`src/rtl/mcctrl.sv`:
```
// Multi-cycle main control FSM for the RV32 core: fetch/decode/execute/memory/writeback sequencing.
// Latency: outputs are combinational from the state register; R=4, beq=3, lw=5, sw=4 cycles with no memory waits.
// Backpressure: mem_ready=0 holds FETCH, MEMREAD or MEMWRITE with the outputs unchanged; it is ignored elsewhere.
//
// Ports:
//   clk, reset (async, active-high)   opcode[6:0], zero, mem_ready      - control inputs
//   pcwrite, irwrite, adrsrc, memread, memwrite, regwrite              - datapath enables/selects
//   alusrca[1:0], alusrcb[1:0], aluop[1:0], resultsrc[1:0]             - mux selects, ALU decoder op
//   illegal (sticky trap), instret[31:0] (retired count), state[3:0]   - status / debug
module mcctrl (
    input  logic        clk,
    input  logic        reset,
    input  logic [6:0]  opcode,
    input  logic        zero,
    input  logic        mem_ready,
    output logic        pcwrite,
    output logic        irwrite,
    output logic        adrsrc,
    output logic        memread,
    output logic        memwrite,
    output logic        regwrite,
    output logic [1:0]  alusrca,
    output logic [1:0]  alusrcb,
    output logic [1:0]  aluop,
    output logic [1:0]  resultsrc,
    output logic        illegal,
    output logic [31:0] instret,
    output logic [3:0]  state
);

    localparam logic [6:0] OP_R  = 7'b0110011;
    localparam logic [6:0] OP_LW = 7'b0000011;
    localparam logic [6:0] OP_SW = 7'b0100011;
    localparam logic [6:0] OP_BR = 7'b1100011;

    typedef enum logic [3:0] {
        S_FETCH    = 4'd0,
        S_DECODE   = 4'd1,
        S_MEMADR   = 4'd2,
        S_MEMREAD  = 4'd3,
        S_MEMWB    = 4'd4,
        S_MEMWRITE = 4'd5,
        S_EXECR    = 4'd6,
        S_ALUWB    = 4'd7,
        S_BEQ      = 4'd8,
        S_TRAP     = 4'd9
    } state_t;

    state_t cur_state;
    state_t nxt_state;
    logic   retire;

    always_ff @(posedge clk or posedge reset) begin
        if (reset) begin
            cur_state <= S_FETCH;
            instret   <= 32'd0;
        end else begin
            cur_state <= nxt_state;
            if (retire) begin
                instret <= instret + 32'd1;
            end
        end
    end

    assign state = cur_state;

    always_comb begin
        nxt_state = cur_state;
        retire    = 1'b0;
        pcwrite   = 1'b0;
        irwrite   = 1'b0;
        adrsrc    = 1'b0;
        memread   = 1'b0;
        memwrite  = 1'b0;
        regwrite  = 1'b0;
        alusrca   = 2'b00;
        alusrcb   = 2'b00;
        aluop     = 2'b00;
        resultsrc = 2'b00;
        illegal   = 1'b0;

        case (cur_state)
            S_FETCH: begin
                memread   = 1'b1;
                alusrcb   = 2'b10;
                resultsrc = 2'b10;
                // PC+4 and IR load only on the cycle the fetch completes
                pcwrite   = mem_ready;
                irwrite   = mem_ready;
                if (mem_ready) nxt_state = S_DECODE;
            end
            S_DECODE: begin
                // old PC + imm lands in ALUOut as the branch target
                alusrca = 2'b01;
                alusrcb = 2'b01;
                case (opcode)
                    OP_LW, OP_SW: nxt_state = S_MEMADR;
                    OP_R:         nxt_state = S_EXECR;
                    OP_BR:        nxt_state = S_BEQ;
                    default:      nxt_state = S_TRAP;
                endcase
            end
            S_MEMADR: begin
                alusrca   = 2'b10;
                alusrcb   = 2'b01;
                nxt_state = (opcode == OP_SW) ? S_MEMWRITE : S_MEMREAD;
            end
            S_MEMREAD: begin
                adrsrc  = 1'b1;
                memread = 1'b1;
                if (mem_ready) nxt_state = S_MEMWB;
            end
            S_MEMWB: begin
                resultsrc = 2'b01;
                regwrite  = 1'b1;
                nxt_state = S_FETCH;
                retire    = 1'b1;
            end
            S_MEMWRITE: begin
                adrsrc   = 1'b1;
                memwrite = 1'b1;
                if (mem_ready) begin
                    nxt_state = S_FETCH;
                    retire    = 1'b1;
                end
            end
            S_EXECR: begin
                alusrca   = 2'b10;
                aluop     = 2'b10;
                nxt_state = S_ALUWB;
            end
            S_ALUWB: begin
                regwrite  = 1'b1;
                nxt_state = S_FETCH;
                retire    = 1'b1;
            end
            S_BEQ: begin
                // ALUOut already holds the target; take it only when rs1 == rs2
                alusrca   = 2'b10;
                aluop     = 2'b01;
                pcwrite   = zero;
                nxt_state = S_FETCH;
                retire    = 1'b1;
            end
            S_TRAP: begin
                // absorbing state, so the flag stays set until reset
                illegal = 1'b1;
            end
            default: begin
                nxt_state = S_FETCH;
            end
        endcase

        if (reset) begin
            pcwrite  = 1'b0;
            irwrite  = 1'b0;
            memread  = 1'b0;
            memwrite = 1'b0;
            regwrite = 1'b0;
        end
    end

endmodule

```
`config.mk`:
```
export PLATFORM = asap7
export DESIGN_NAME = mcctrl
export DESIGN_NICKNAME = d
export VERILOG_FILES = /design/src/rtl/mcctrl.sv
export SDC_FILE = /design/constraint.sdc
export NUM_CORES = 1
export LEC_CHECK = 0
export BUFFER_PORTS_ARGS = -buffer_cell BUFx4_ASAP7_75t_R
export CAP_MARGIN = 25
export CORE_UTILIZATION = 54
export CORNER = BC
export DETAILED_ROUTE_END_ITERATION = 7
export PLACE_DENSITY = 0.8
export SYNTH_ARGS = -nofsm -noshare
export SYNTH_HDL_FRONTEND = slang
export SYNTH_SLANG_ARGS = --single-unit
```
`constraint.sdc`:
```
# times in ps, capacitances in fF
create_clock -name clk -period 264 [get_ports clk]
set_clock_uncertainty 10 [all_clocks]
set_input_delay 39.6 -clock clk [delete_from_list [all_inputs] [get_ports clk]]
set_output_delay 39.6 -clock clk [all_outputs]
set_load 1 [all_outputs]
```
==> results of run 1 <==
[synthesized netlist by cell type, drive strengths merged]
| master | n |
|---|---|
| OA21 | 1 |
| OR3 | 13 |
| NAND2 | 1 |
| TIEHI | 1 |
| OR5 | 8 |
| NOR2 | 8 |
| BUF | 7 |
| OAI21 | 1 |
| OR2 | 11 |
| XOR2 | 1 |
| OA211 | 4 |
| AND2 | 14 |
| XNOR2 | 30 |
| AOI211 | 2 |
| AND4 | 1 |
| AO21 | 6 |
| OR4 | 17 |
| AO22 | 1 |
| AND3 | 10 |
| AOI221 | 1 |
| DFFASRHQN | 36 |
| MAJ | 1 |
| AOI22 | 1 |
| INV | 42 |
| AO32 | 2 |
[power by group through the flow]
stage | Clock (mW) | Sequential, mW | Combinational, mW
2_1_floorplan | 0 | 0.192 | 0.182
3_3_place_gp | 0 | 0.197 | 0.286
3_5_place_dp | 0 | 0.199 | 0.286
4_1_cts | 0.111 | 0.194 | 0.288
5_1_grt | 0.116 | 0.195 | 0.298
6_report | 0.110 | 0.194 | 0.286
[tightest hold or removal path: stages]
cell and delay [ps]:
BUFx2 10, BUFx4 17, INVx1 15
[routing by layer]
layer / wire, um / vias to the layer above / part of all wire (%)
M1: - / 909 / -
M2: 210 / 1264 / 35
M3: 307 / 146 / 51
M4: 61 / 36 / 10
M5: 25 / 0 / 4.1
M6: 0 / 0 / 0
M7: 0 / - / 0
[cell type report]
type | instances | area [um^2]
multi-input combinational | 134 | 15.5
fill | 321 | 15.3
sequential | 36 | 13.6
timing repair buffer | 75 | 7.44
inverter | 42 | 1.90
tap | 56 | 1.63
tie | 36 | 1.57
clock buffer | 7 | 0.510
clock inverter | 1 | 0.102
[registers in the layout, summed over array words and instances (netlist names)]
register,count
state,4
instret,32
[worst paths after layout]
path,start,slack [ps],cells after the start,endpoint
setup / recovery,state[3],8,6,alusrca[1]
hold / removal,reset,9,3,state[0]
max in group asynchronous,reset,174,4,instret[11]
setup reg to reg,instret[2],9,5,instret[29]
min in group clk,opcode[6],18,3,state[1]
hold reg to reg,instret[19],44,2,instret[19]
[metrics by stage]
stage                     util [%]  setup WS (ps)  area [um^2]
after floorplan                  -           12.1         33.2
after global placement        72.2           10.7         41.6
after detailed placement      72.2           8.69         41.6
after CTS                     73.4           3.47         42.2
after global routing          73.4           1.45         42.3
final                         73.4           8.07         42.3
[cells in the final DEF (no fill, tap or decap), drive strengths merged]
| master | n |
|---|---|
| AND2 | 14 |
| AND3 | 10 |
| AND4 | 1 |
| AO21 | 6 |
| AO22 | 1 |
| AO32 | 2 |
| AOI211 | 2 |
| AOI22 | 1 |
| AOI221 | 1 |
| BUF | 82 |
| DFFASRHQN | 36 |
| INV | 43 |
| MAJ | 1 |
| NAND2 | 1 |
| NOR2 | 8 |
| OA21 | 1 |
| OA211 | 4 |
| OAI21 | 1 |
| OR2 | 11 |
| OR3 | 13 |
| OR4 | 17 |
| OR5 | 8 |
| TIEHI | 36 |
| XNOR2 | 30 |
| XOR2 | 1 |
[kinds of logic (layout without fill, tap and decap cells)]
kind of cell,Yosys count,count (layout),share of synthesized area (%)
and+or+nand+nor,83,83,25.4
DFF,36,36,43.2
AOI/OAI and AO/OA,19,19,7.19
other,1,36,0.138
adders and majority gates,1,1,0.415
buffers and inverters,49,125,7.88
xor gates and xnor gates,31,31,15.8
[what timing repair did]
action / CTS / global route
hold buffers: 1 / 0
hold endpoints to repair: 1 / 0
resized for setup: 0 / 1
setup endpoints to repair: 0 / 3
==> impl_metrics.yaml, run 1 <==
run_status:
  status: "complete, no violations"
final_layout:
  nets: 341
  diodes: 0
  fin_cells: 387
  area_growth_pct: 33.6
  drive_above_1_share_pct: 47.7
timing:
  tightest_slew_ps: 74.9
  maxSlewViolCount: 0
  relSlewSlack_pct: 76.6
  setup_viol: 0
  worst_hold_slack_ps: 9.39
  period_minus_slack_ps: 256
  rsz0062_at_grt: "false"
  clock.fmax_mhz: 3910
  hold_viol: 0
  fin_crit_sh_pct: 96.9
  setup-tns-final_ps: 0
setup_path:
  crit_family: "flip-flops"
  cp_slowest_cell: "DFFASRHQNx1"
  crit_required_ps: 214
  crit_path_start_kind: "register"
  crit_type: "reg2out"
  cp_num_buf_inv: 3
  cp_slowest_stage_delay_ps: 62
  worstPathMaxFanout: 10
  cp_common_cell: "AND2x2"
  critPathCaptureType: "primary output"
  cp.arrival_ps: 206
  crit_chain: "BUFx3 > INVx1 > AND2x2 > AO21x1 > AND2x2 > BUFx4"
clocking:
  cts-root-buf: "BUFx2"
  cts.path.max_buffers: 2
  cts.reportedPaths.clkPinSlew_ps: 25
  clock_latency_ps: 39
  cts_tree: "done"
  clock_sinks: 36
  cts_max_level: 2
  cts_setup_buffers: 0
  cts_made_buffers: 5
grt:
  track_usage_pct: 8.43
  grt_util_m4_pct: 3.13
  busiest_layer: "M2"
  grt_pass1_wl_um: 995
  grt_use_m3_pct: 17.5
  grt_pass1_vias: 2320
  grt_max_degree: 36
  grt_overflow: 0
  gr-usage-m2_pct: 17.9
power_and_ir_drop:
  p_switching_uw: 213
  power_uw: 590
  intPower_uw: 377
  combPwrFrac_pct: 48.6
  swShare_pct: 36.1
  p_leak_nw: 25.8
  p_seq_share_pct: 32.8
  vdd_ir_drop_max_mv: 3.80
  pwr-share-clk_pct: 18.6
  powerDensity_nw_per_um2: 14000
placed_design:
  dp_hpwl_um: 484
  dp.cells: 378
  routabilityCongestion: 0.559
  numPortBuffers: 61
route:
  vias: 2355
  drt-pass1-iter-count: 3
  drc_errors: 0
  wl_per_cell_um: 1.56
  ant_nets: 0
  drt_iter0_markers: 53
  routed_via_density: 6.09
  routed_wl_um: 605
synthesis:
  synth.top_cell.area_share_pct: 43.2
  synthesis.area_um2: 31.6
  synth_area_leaders: "DFFASRHQNx1 (43%), XNOR2x2 (14%), INVx1 (5.4%), AND2x2 (3.9%), OR4x1 (3.6%)"
  yosys.area.top_type: "DFFASRHQNx1"
  yosys_register_bits: 36
  yosysUniqueCellTypes: 33
  yosysSeqAreaShare_pct: 43.2
  ys.warnings.count: 1
  syn_avg_cell_area_um2: 0.144
  syn_inst: 220
job:
  maxCapViolCount: 0
hold_path:
  hold_path_class: "in2async"
die:
  dieArea_um2: 93.2
  die_h_um: 9.65
  initial_core_util_pct: 54.9
  die_x_um: 9.65
  core_area_um2: 57.6
  num_rows: 28
  pin_count: 62
(Power assumes the default switching activity.)
==> run 2: changes to the inputs <==
--- a/config.mk
+++ b/config.mk
@@ -7,6 +7,7 @@
 export LEC_CHECK = 0
 export BUFFER_PORTS_ARGS = -buffer_cell BUFx4_ASAP7_75t_R
 export CAP_MARGIN = 25
+export CORE_ASPECT_RATIO = 1.2
 export CORE_UTILIZATION = 54
 export CORNER = BC
 export DETAILED_ROUTE_END_ITERATION = 7
==> run 2 against run 1 <==
Wire length is 0.83% lower. Sequential share of layout area increased by 0.067 points. Register-to-register slack worse by 5 ps. Combinational power fell by 2%. Die area increased by 0.13%. Critical path depth is 1 lower. Clock power up 9%. Non-clock buffer count shrank 3. Sequential power barely moved. Critical path type is now reg2reg. Critical endpoint is now instret[29]. Largest power group unchanged.
==> impl_metrics.yaml, run 2 (same netlist as run 1, synthesis figures left out) <==
setup_path:
  r2r_cells: 5
  crit_path_start_kind: "register"
  cp.arrival_ps: 276
  critPathCaptureType: "register"
  worstPathMaxFanout: 8
  crit_type: "reg2reg"
  crit_required_ps: 279
timing:
  worst_hold_slack_ps: 3.55
  setup-tns-final_ps: 0
  rsz0062_at_grt: "false"
  relSlewSlack_pct: 73.3
  maxSlewViolCount: 0
  setup_viol: 0
  clock.fmax_mhz: 3840
  fin_crit_sh_pct: 98.6
  period_minus_slack_ps: 260
  tightest_slew_ps: 85.3
  hold_viol: 0
die:
  die_x_um: 8.99
  dieArea_um2: 93.3
  core_area_um2: 56.0
  pin_count: 62
  initial_core_util_pct: 56.5
  num_rows: 30
  die_h_um: 10.4
route:
  drc_errors: 0
  drt-pass1-iter-count: 3
  drt_iter0_markers: 17
  vias: 2385
  routed_via_density: 6.16
  routed_wl_um: 600
  wl_per_cell_um: 1.55
  ant_nets: 0
clocking:
  cts.reportedPaths.clkPinSlew_ps: 23
  clock_latency_ps: 38
  cts.path.max_buffers: 2
  cts-root-buf: "BUFx2"
  cts_max_level: 2
  cts_made_buffers: 5
  clock_sinks: 36
  post_cts_resized: 0
  cts_tree: "done"
  hold_buffers: 0
  cts_setup_buffers: 0
grt:
  grt_max_degree: 35
  track_usage_pct: 8.17
  grt_overflow: 0
  busiest_layer: "M2"
  grt_util_m4_pct: 3.17
  grt_use_m3_pct: 16.7
  gr-usage-m2_pct: 16.7
  grt_pass1_vias: 2288
  grt_pass1_wl_um: 987
placed_design:
  numPortBuffers: 61
  placed_area_um2: 41.5
  dp_hpwl_um: 483
  routabilityCongestion: 0.552
final_layout:
  utilization_pct: 75.3
  nets: 338
  area_growth_pct: 33.3
  final_common_cell: "BUFx4"
  final_cell_mix: "BUFx4 (61), INVx1 (39), DFFASRHQNx1 (36), TIEHIx1 (36), XNOR2x2 (28)"
  top_register: "instret"
  largest_reg_flops: 32
  drive_above_1_share_pct: 46.8
  final_area_um2: 42.2
  diodes: 0
power_and_ir_drop:
  p_leak_nw: 25.7
  power_uw: 592
  powerDensity_nw_per_um2: 14000
  vdd_ir_drop_max_mv: 4.08
hold_path:
  hold_path_class: "in2async"
job:
  maxCapViolCount: 0
run_status:
  status: "complete, no violations"
## run 2: cell types whose count changed in the layout (fill, tap and decap cells not counted), sizes merged
cell | previous run | this run
BUF | 82 | 79
INV | 43 | 42
## run 2: routing by layer
layer,part of all wire (%),routed length [um]
M4,11,63
M7,0,0
M5,5.0,30
M3,52,310
M6,0,0
M2,33,195
## run 2: where the power goes
group	internal [mW]	leakage [nW]	switching (mW)	total, mW
sequential	0.171	3.87	0.0216	0.192
clock	0.0558	0.489	0.0639	0.120
combinational	0.163	21.3	0.117	0.280
total	0.390	25.7	0.203	0.592
## run 2: worst paths after layout
check                      slack [ps]        start          end
setup / recovery                    4   instret[2]  instret[29]
hold / removal                      4        reset     state[0]
setup reg to reg                    4   instret[2]  instret[29]
hold reg to reg                    43  instret[17]  instret[17]
max in group asynchronous         177        reset  instret[18]
min in group clk                   19    opcode[6]     state[1]
## run 2: final cells by class
| cell class | instances | area (um^2) |
|---|---|---|
| Multi-Input combinational cell | 134 | 15.4 |
| Fill cell | 321 | 13.8 |
| Sequential cell | 36 | 13.6 |
| Timing Repair Buffer | 72 | 7.19 |
| Inverter | 42 | 1.90 |
| Tap cell | 60 | 1.75 |
| Tie cell | 36 | 1.57 |
| Clock buffer | 7 | 0.671 |
## run 2: critical path, stage by stage (launching register included)
cell and delay (ps):
DFFASRHQNx1 49, OR4x2 42, OR5x1 37, OR5x1 51, OR4x2 36, XNOR2x2 21
## run 2: stage by stage
step,setup WS [ps],cells
after CTS,4.21,387
after floorplan,12.1,255
after global routing,0.151,387
final,3.69,387
after global placement,11.1,380
after detailed placement,8.36,380
==> run 3: changes to the inputs <==
--- a/config.mk
+++ b/config.mk
@@ -10,8 +10,9 @@
 export CORE_ASPECT_RATIO = 1.2
 export CORE_UTILIZATION = 54
 export CORNER = BC
+export CTS_CLUSTER_SIZE = 8
 export DETAILED_ROUTE_END_ITERATION = 7
-export PLACE_DENSITY = 0.8
+export PLACE_DENSITY = 0.86
 export SYNTH_ARGS = -nofsm -noshare
 export SYNTH_HDL_FRONTEND = slang
 export SYNTH_SLANG_ARGS = --single-unit
==> run 3 against run 2 <==
Cell count grew 0.78%. First-iteration DRC count grew to 3.6 times the previous value. Sequential cell count is the same. Count of clock-buffer cells in the layout is the same. Register-to-register slack gained 2 ps. Critical path depth is the same. Clock power grew 7%. Final area grew 0.55%. Total power grew 2.8%. Die area is the same. Wire length grew 3.2%. Worst hold slack gained 7.5 ps. Critical path type unchanged.
==> impl_metrics.yaml, run 3 (same netlist as run 1, synthesis figures left out) <==
setup_path:
  critPathCaptureType: "register"
  reg2reg_from: "instret[2]"
  crit_path_start_kind: "register"
  crit_required_ps: 280
  cp.arrival_ps: 275
  r2r_cells: 5
  worst-r2r-setup-slack_ps: 5
  reg2reg_to: "instret[29]"
  worstPathMaxFanout: 10
  crit_type: "reg2reg"
final_layout:
  top_register: "instret"
  final_common_cell: "BUFx4"
  largest_reg_flops: 32
  drive_above_1_share_pct: 47.3
  final_cell_mix: "BUFx4 (61), INVx1 (39), DFFASRHQNx1 (36), TIEHIx1 (36), XNOR2x2 (28)"
  final_area_um2: 42.4
  fillers: 287
  utilization_pct: 75.7
  nets: 340
  diodes: 0
  area_growth_pct: 34.1
clocking:
  cts_made_buffers: 5
  cts_max_level: 2
  clock_sinks: 36
  cts_tree: "done"
  cts-root-buf: "BUFx2"
  hold_buffers: 1
  clock_latency_ps: 39
  cts.path.max_buffers: 2
  cts.reportedPaths.clkPinSlew_ps: 24
  cts_setup_buffers: 0
  post_cts_resized: 0
grt:
  grt_pass1_vias: 2278
  grt_overflow: 0
  track_usage_pct: 8.54
  grt_max_degree: 35
  grt_pass1_wl_mm: 1.03
placed_design:
  numPortBuffers: 61
  dp_hpwl_um: 499
  routabilityCongestion: 0.539
  placed_area_um2: 41.6
die:
  die_h_um: 10.4
  initial_core_util_pct: 56.5
  dieArea_um2: 93.3
  num_rows: 30
  pin_count: 62
  die_x_um: 8.99
  core_area_um2: 56.0
route:
  routed_wl_um: 619
  routed_via_density: 6.12
  drt-pass1-iter-count: 3
  ant_nets: 0
  vias: 2388
  drc_errors: 0
  drt_iter0_markers: 61
  wl_per_cell_um: 1.59
power_and_ir_drop:
  vdd_ir_drop_max_mv: 4.24
  powerDensity_nw_per_um2: 14400
  p_leak_nw: 25.8
  power_uw: 609
timing:
  clock.fmax_mhz: 3870
  setup-tns-final_ps: 0
  rsz0062_at_grt: "false"
  relSlewSlack_pct: 72.2
  setup_viol: 0
  period_minus_slack_ps: 259
  worst_hold_slack_ps: 11.0
  maxSlewViolCount: 0
  tightest_slew_ps: 89.0
  fin_crit_sh_pct: 98.0
  hold_viol: 0
job:
  maxCapViolCount: 0
hold_path:
  hold_path_class: "in2async"
run_status:
  status: "complete, no violations"
==> run 3: changes by cell type in the layout (fill, tap and decap cells not counted) <==
cell   delta
BUFx3     +1
INVx3     +1
BUFx2     +1
==> run 3: worst max-delay path, stage by stage (launching register included) <==
cell and delay (ps):
DFFASRHQNx1 49, OR4x2 35, OR5x1 35, OR5x1 58, OR4x2 38, XNOR2x2 21
==> run 3: final cells by class <==
| cell class | instances | area [um^2] | share of cell area [%] |
|---|---|---|---|
| sequential | 36 | 13.6 | 32.2 |
| clock inverter | 1 | 0.0729 | 0.172 |
| clock buffer | 7 | 0.671 | 1.58 |
| tap | 60 | 1.75 | 4.13 |
| inverter | 42 | 1.90 | 4.47 |
| tie | 36 | 1.57 | 3.71 |
| multi-input combinational | 134 | 15.4 | 36.4 |
| timing repair buffer | 74 | 7.35 | 17.3 |
==> run 3: layer usage <==
metal,global-route usage (%),vias to the layer above,wire (um)
M6,0,0,0
M3,17.9,179,320
M2,17.0,1266,191
M7,0,-,0
M4,3.35,38,75
M1,-,905,-
M5,3.35,0,33
==> run 3: stage by stage <==
stage | instances | worst slack (ps)
after floorplan | 255 | 12.1
after global placement | 381 | 10.9
after detailed placement | 381 | 8.91
after CTS | 390 | 5.57
after global routing | 390 | 0.0219
final | 390 | 5.28
==> run 3: power by group <==
| group | leakage, nW | switching [mW] | total [mW] | internal [mW] |
|---|---|---|---|---|
| Clock | 0.538 | 0.0702 | 0.128 | 0.0580 |
| Combinational | 21.4 | 0.119 | 0.287 | 0.168 |
| Sequential | 3.87 | 0.0234 | 0.194 | 0.171 |
==> run 3: how the worst max path moves through the flow <==
stage	startpoint	end	cells past startpoint
2_1_floorplan	instret[1]	instret[25]	6
3_3_place_gp	instret[2]	instret[25]	5
3_5_place_dp	instret[2]	instret[21]	5
4_1_cts	instret[2]	instret[29]	5
5_1_grt	instret[2]	instret[29]	5
6_report	instret[2]	instret[29]	5
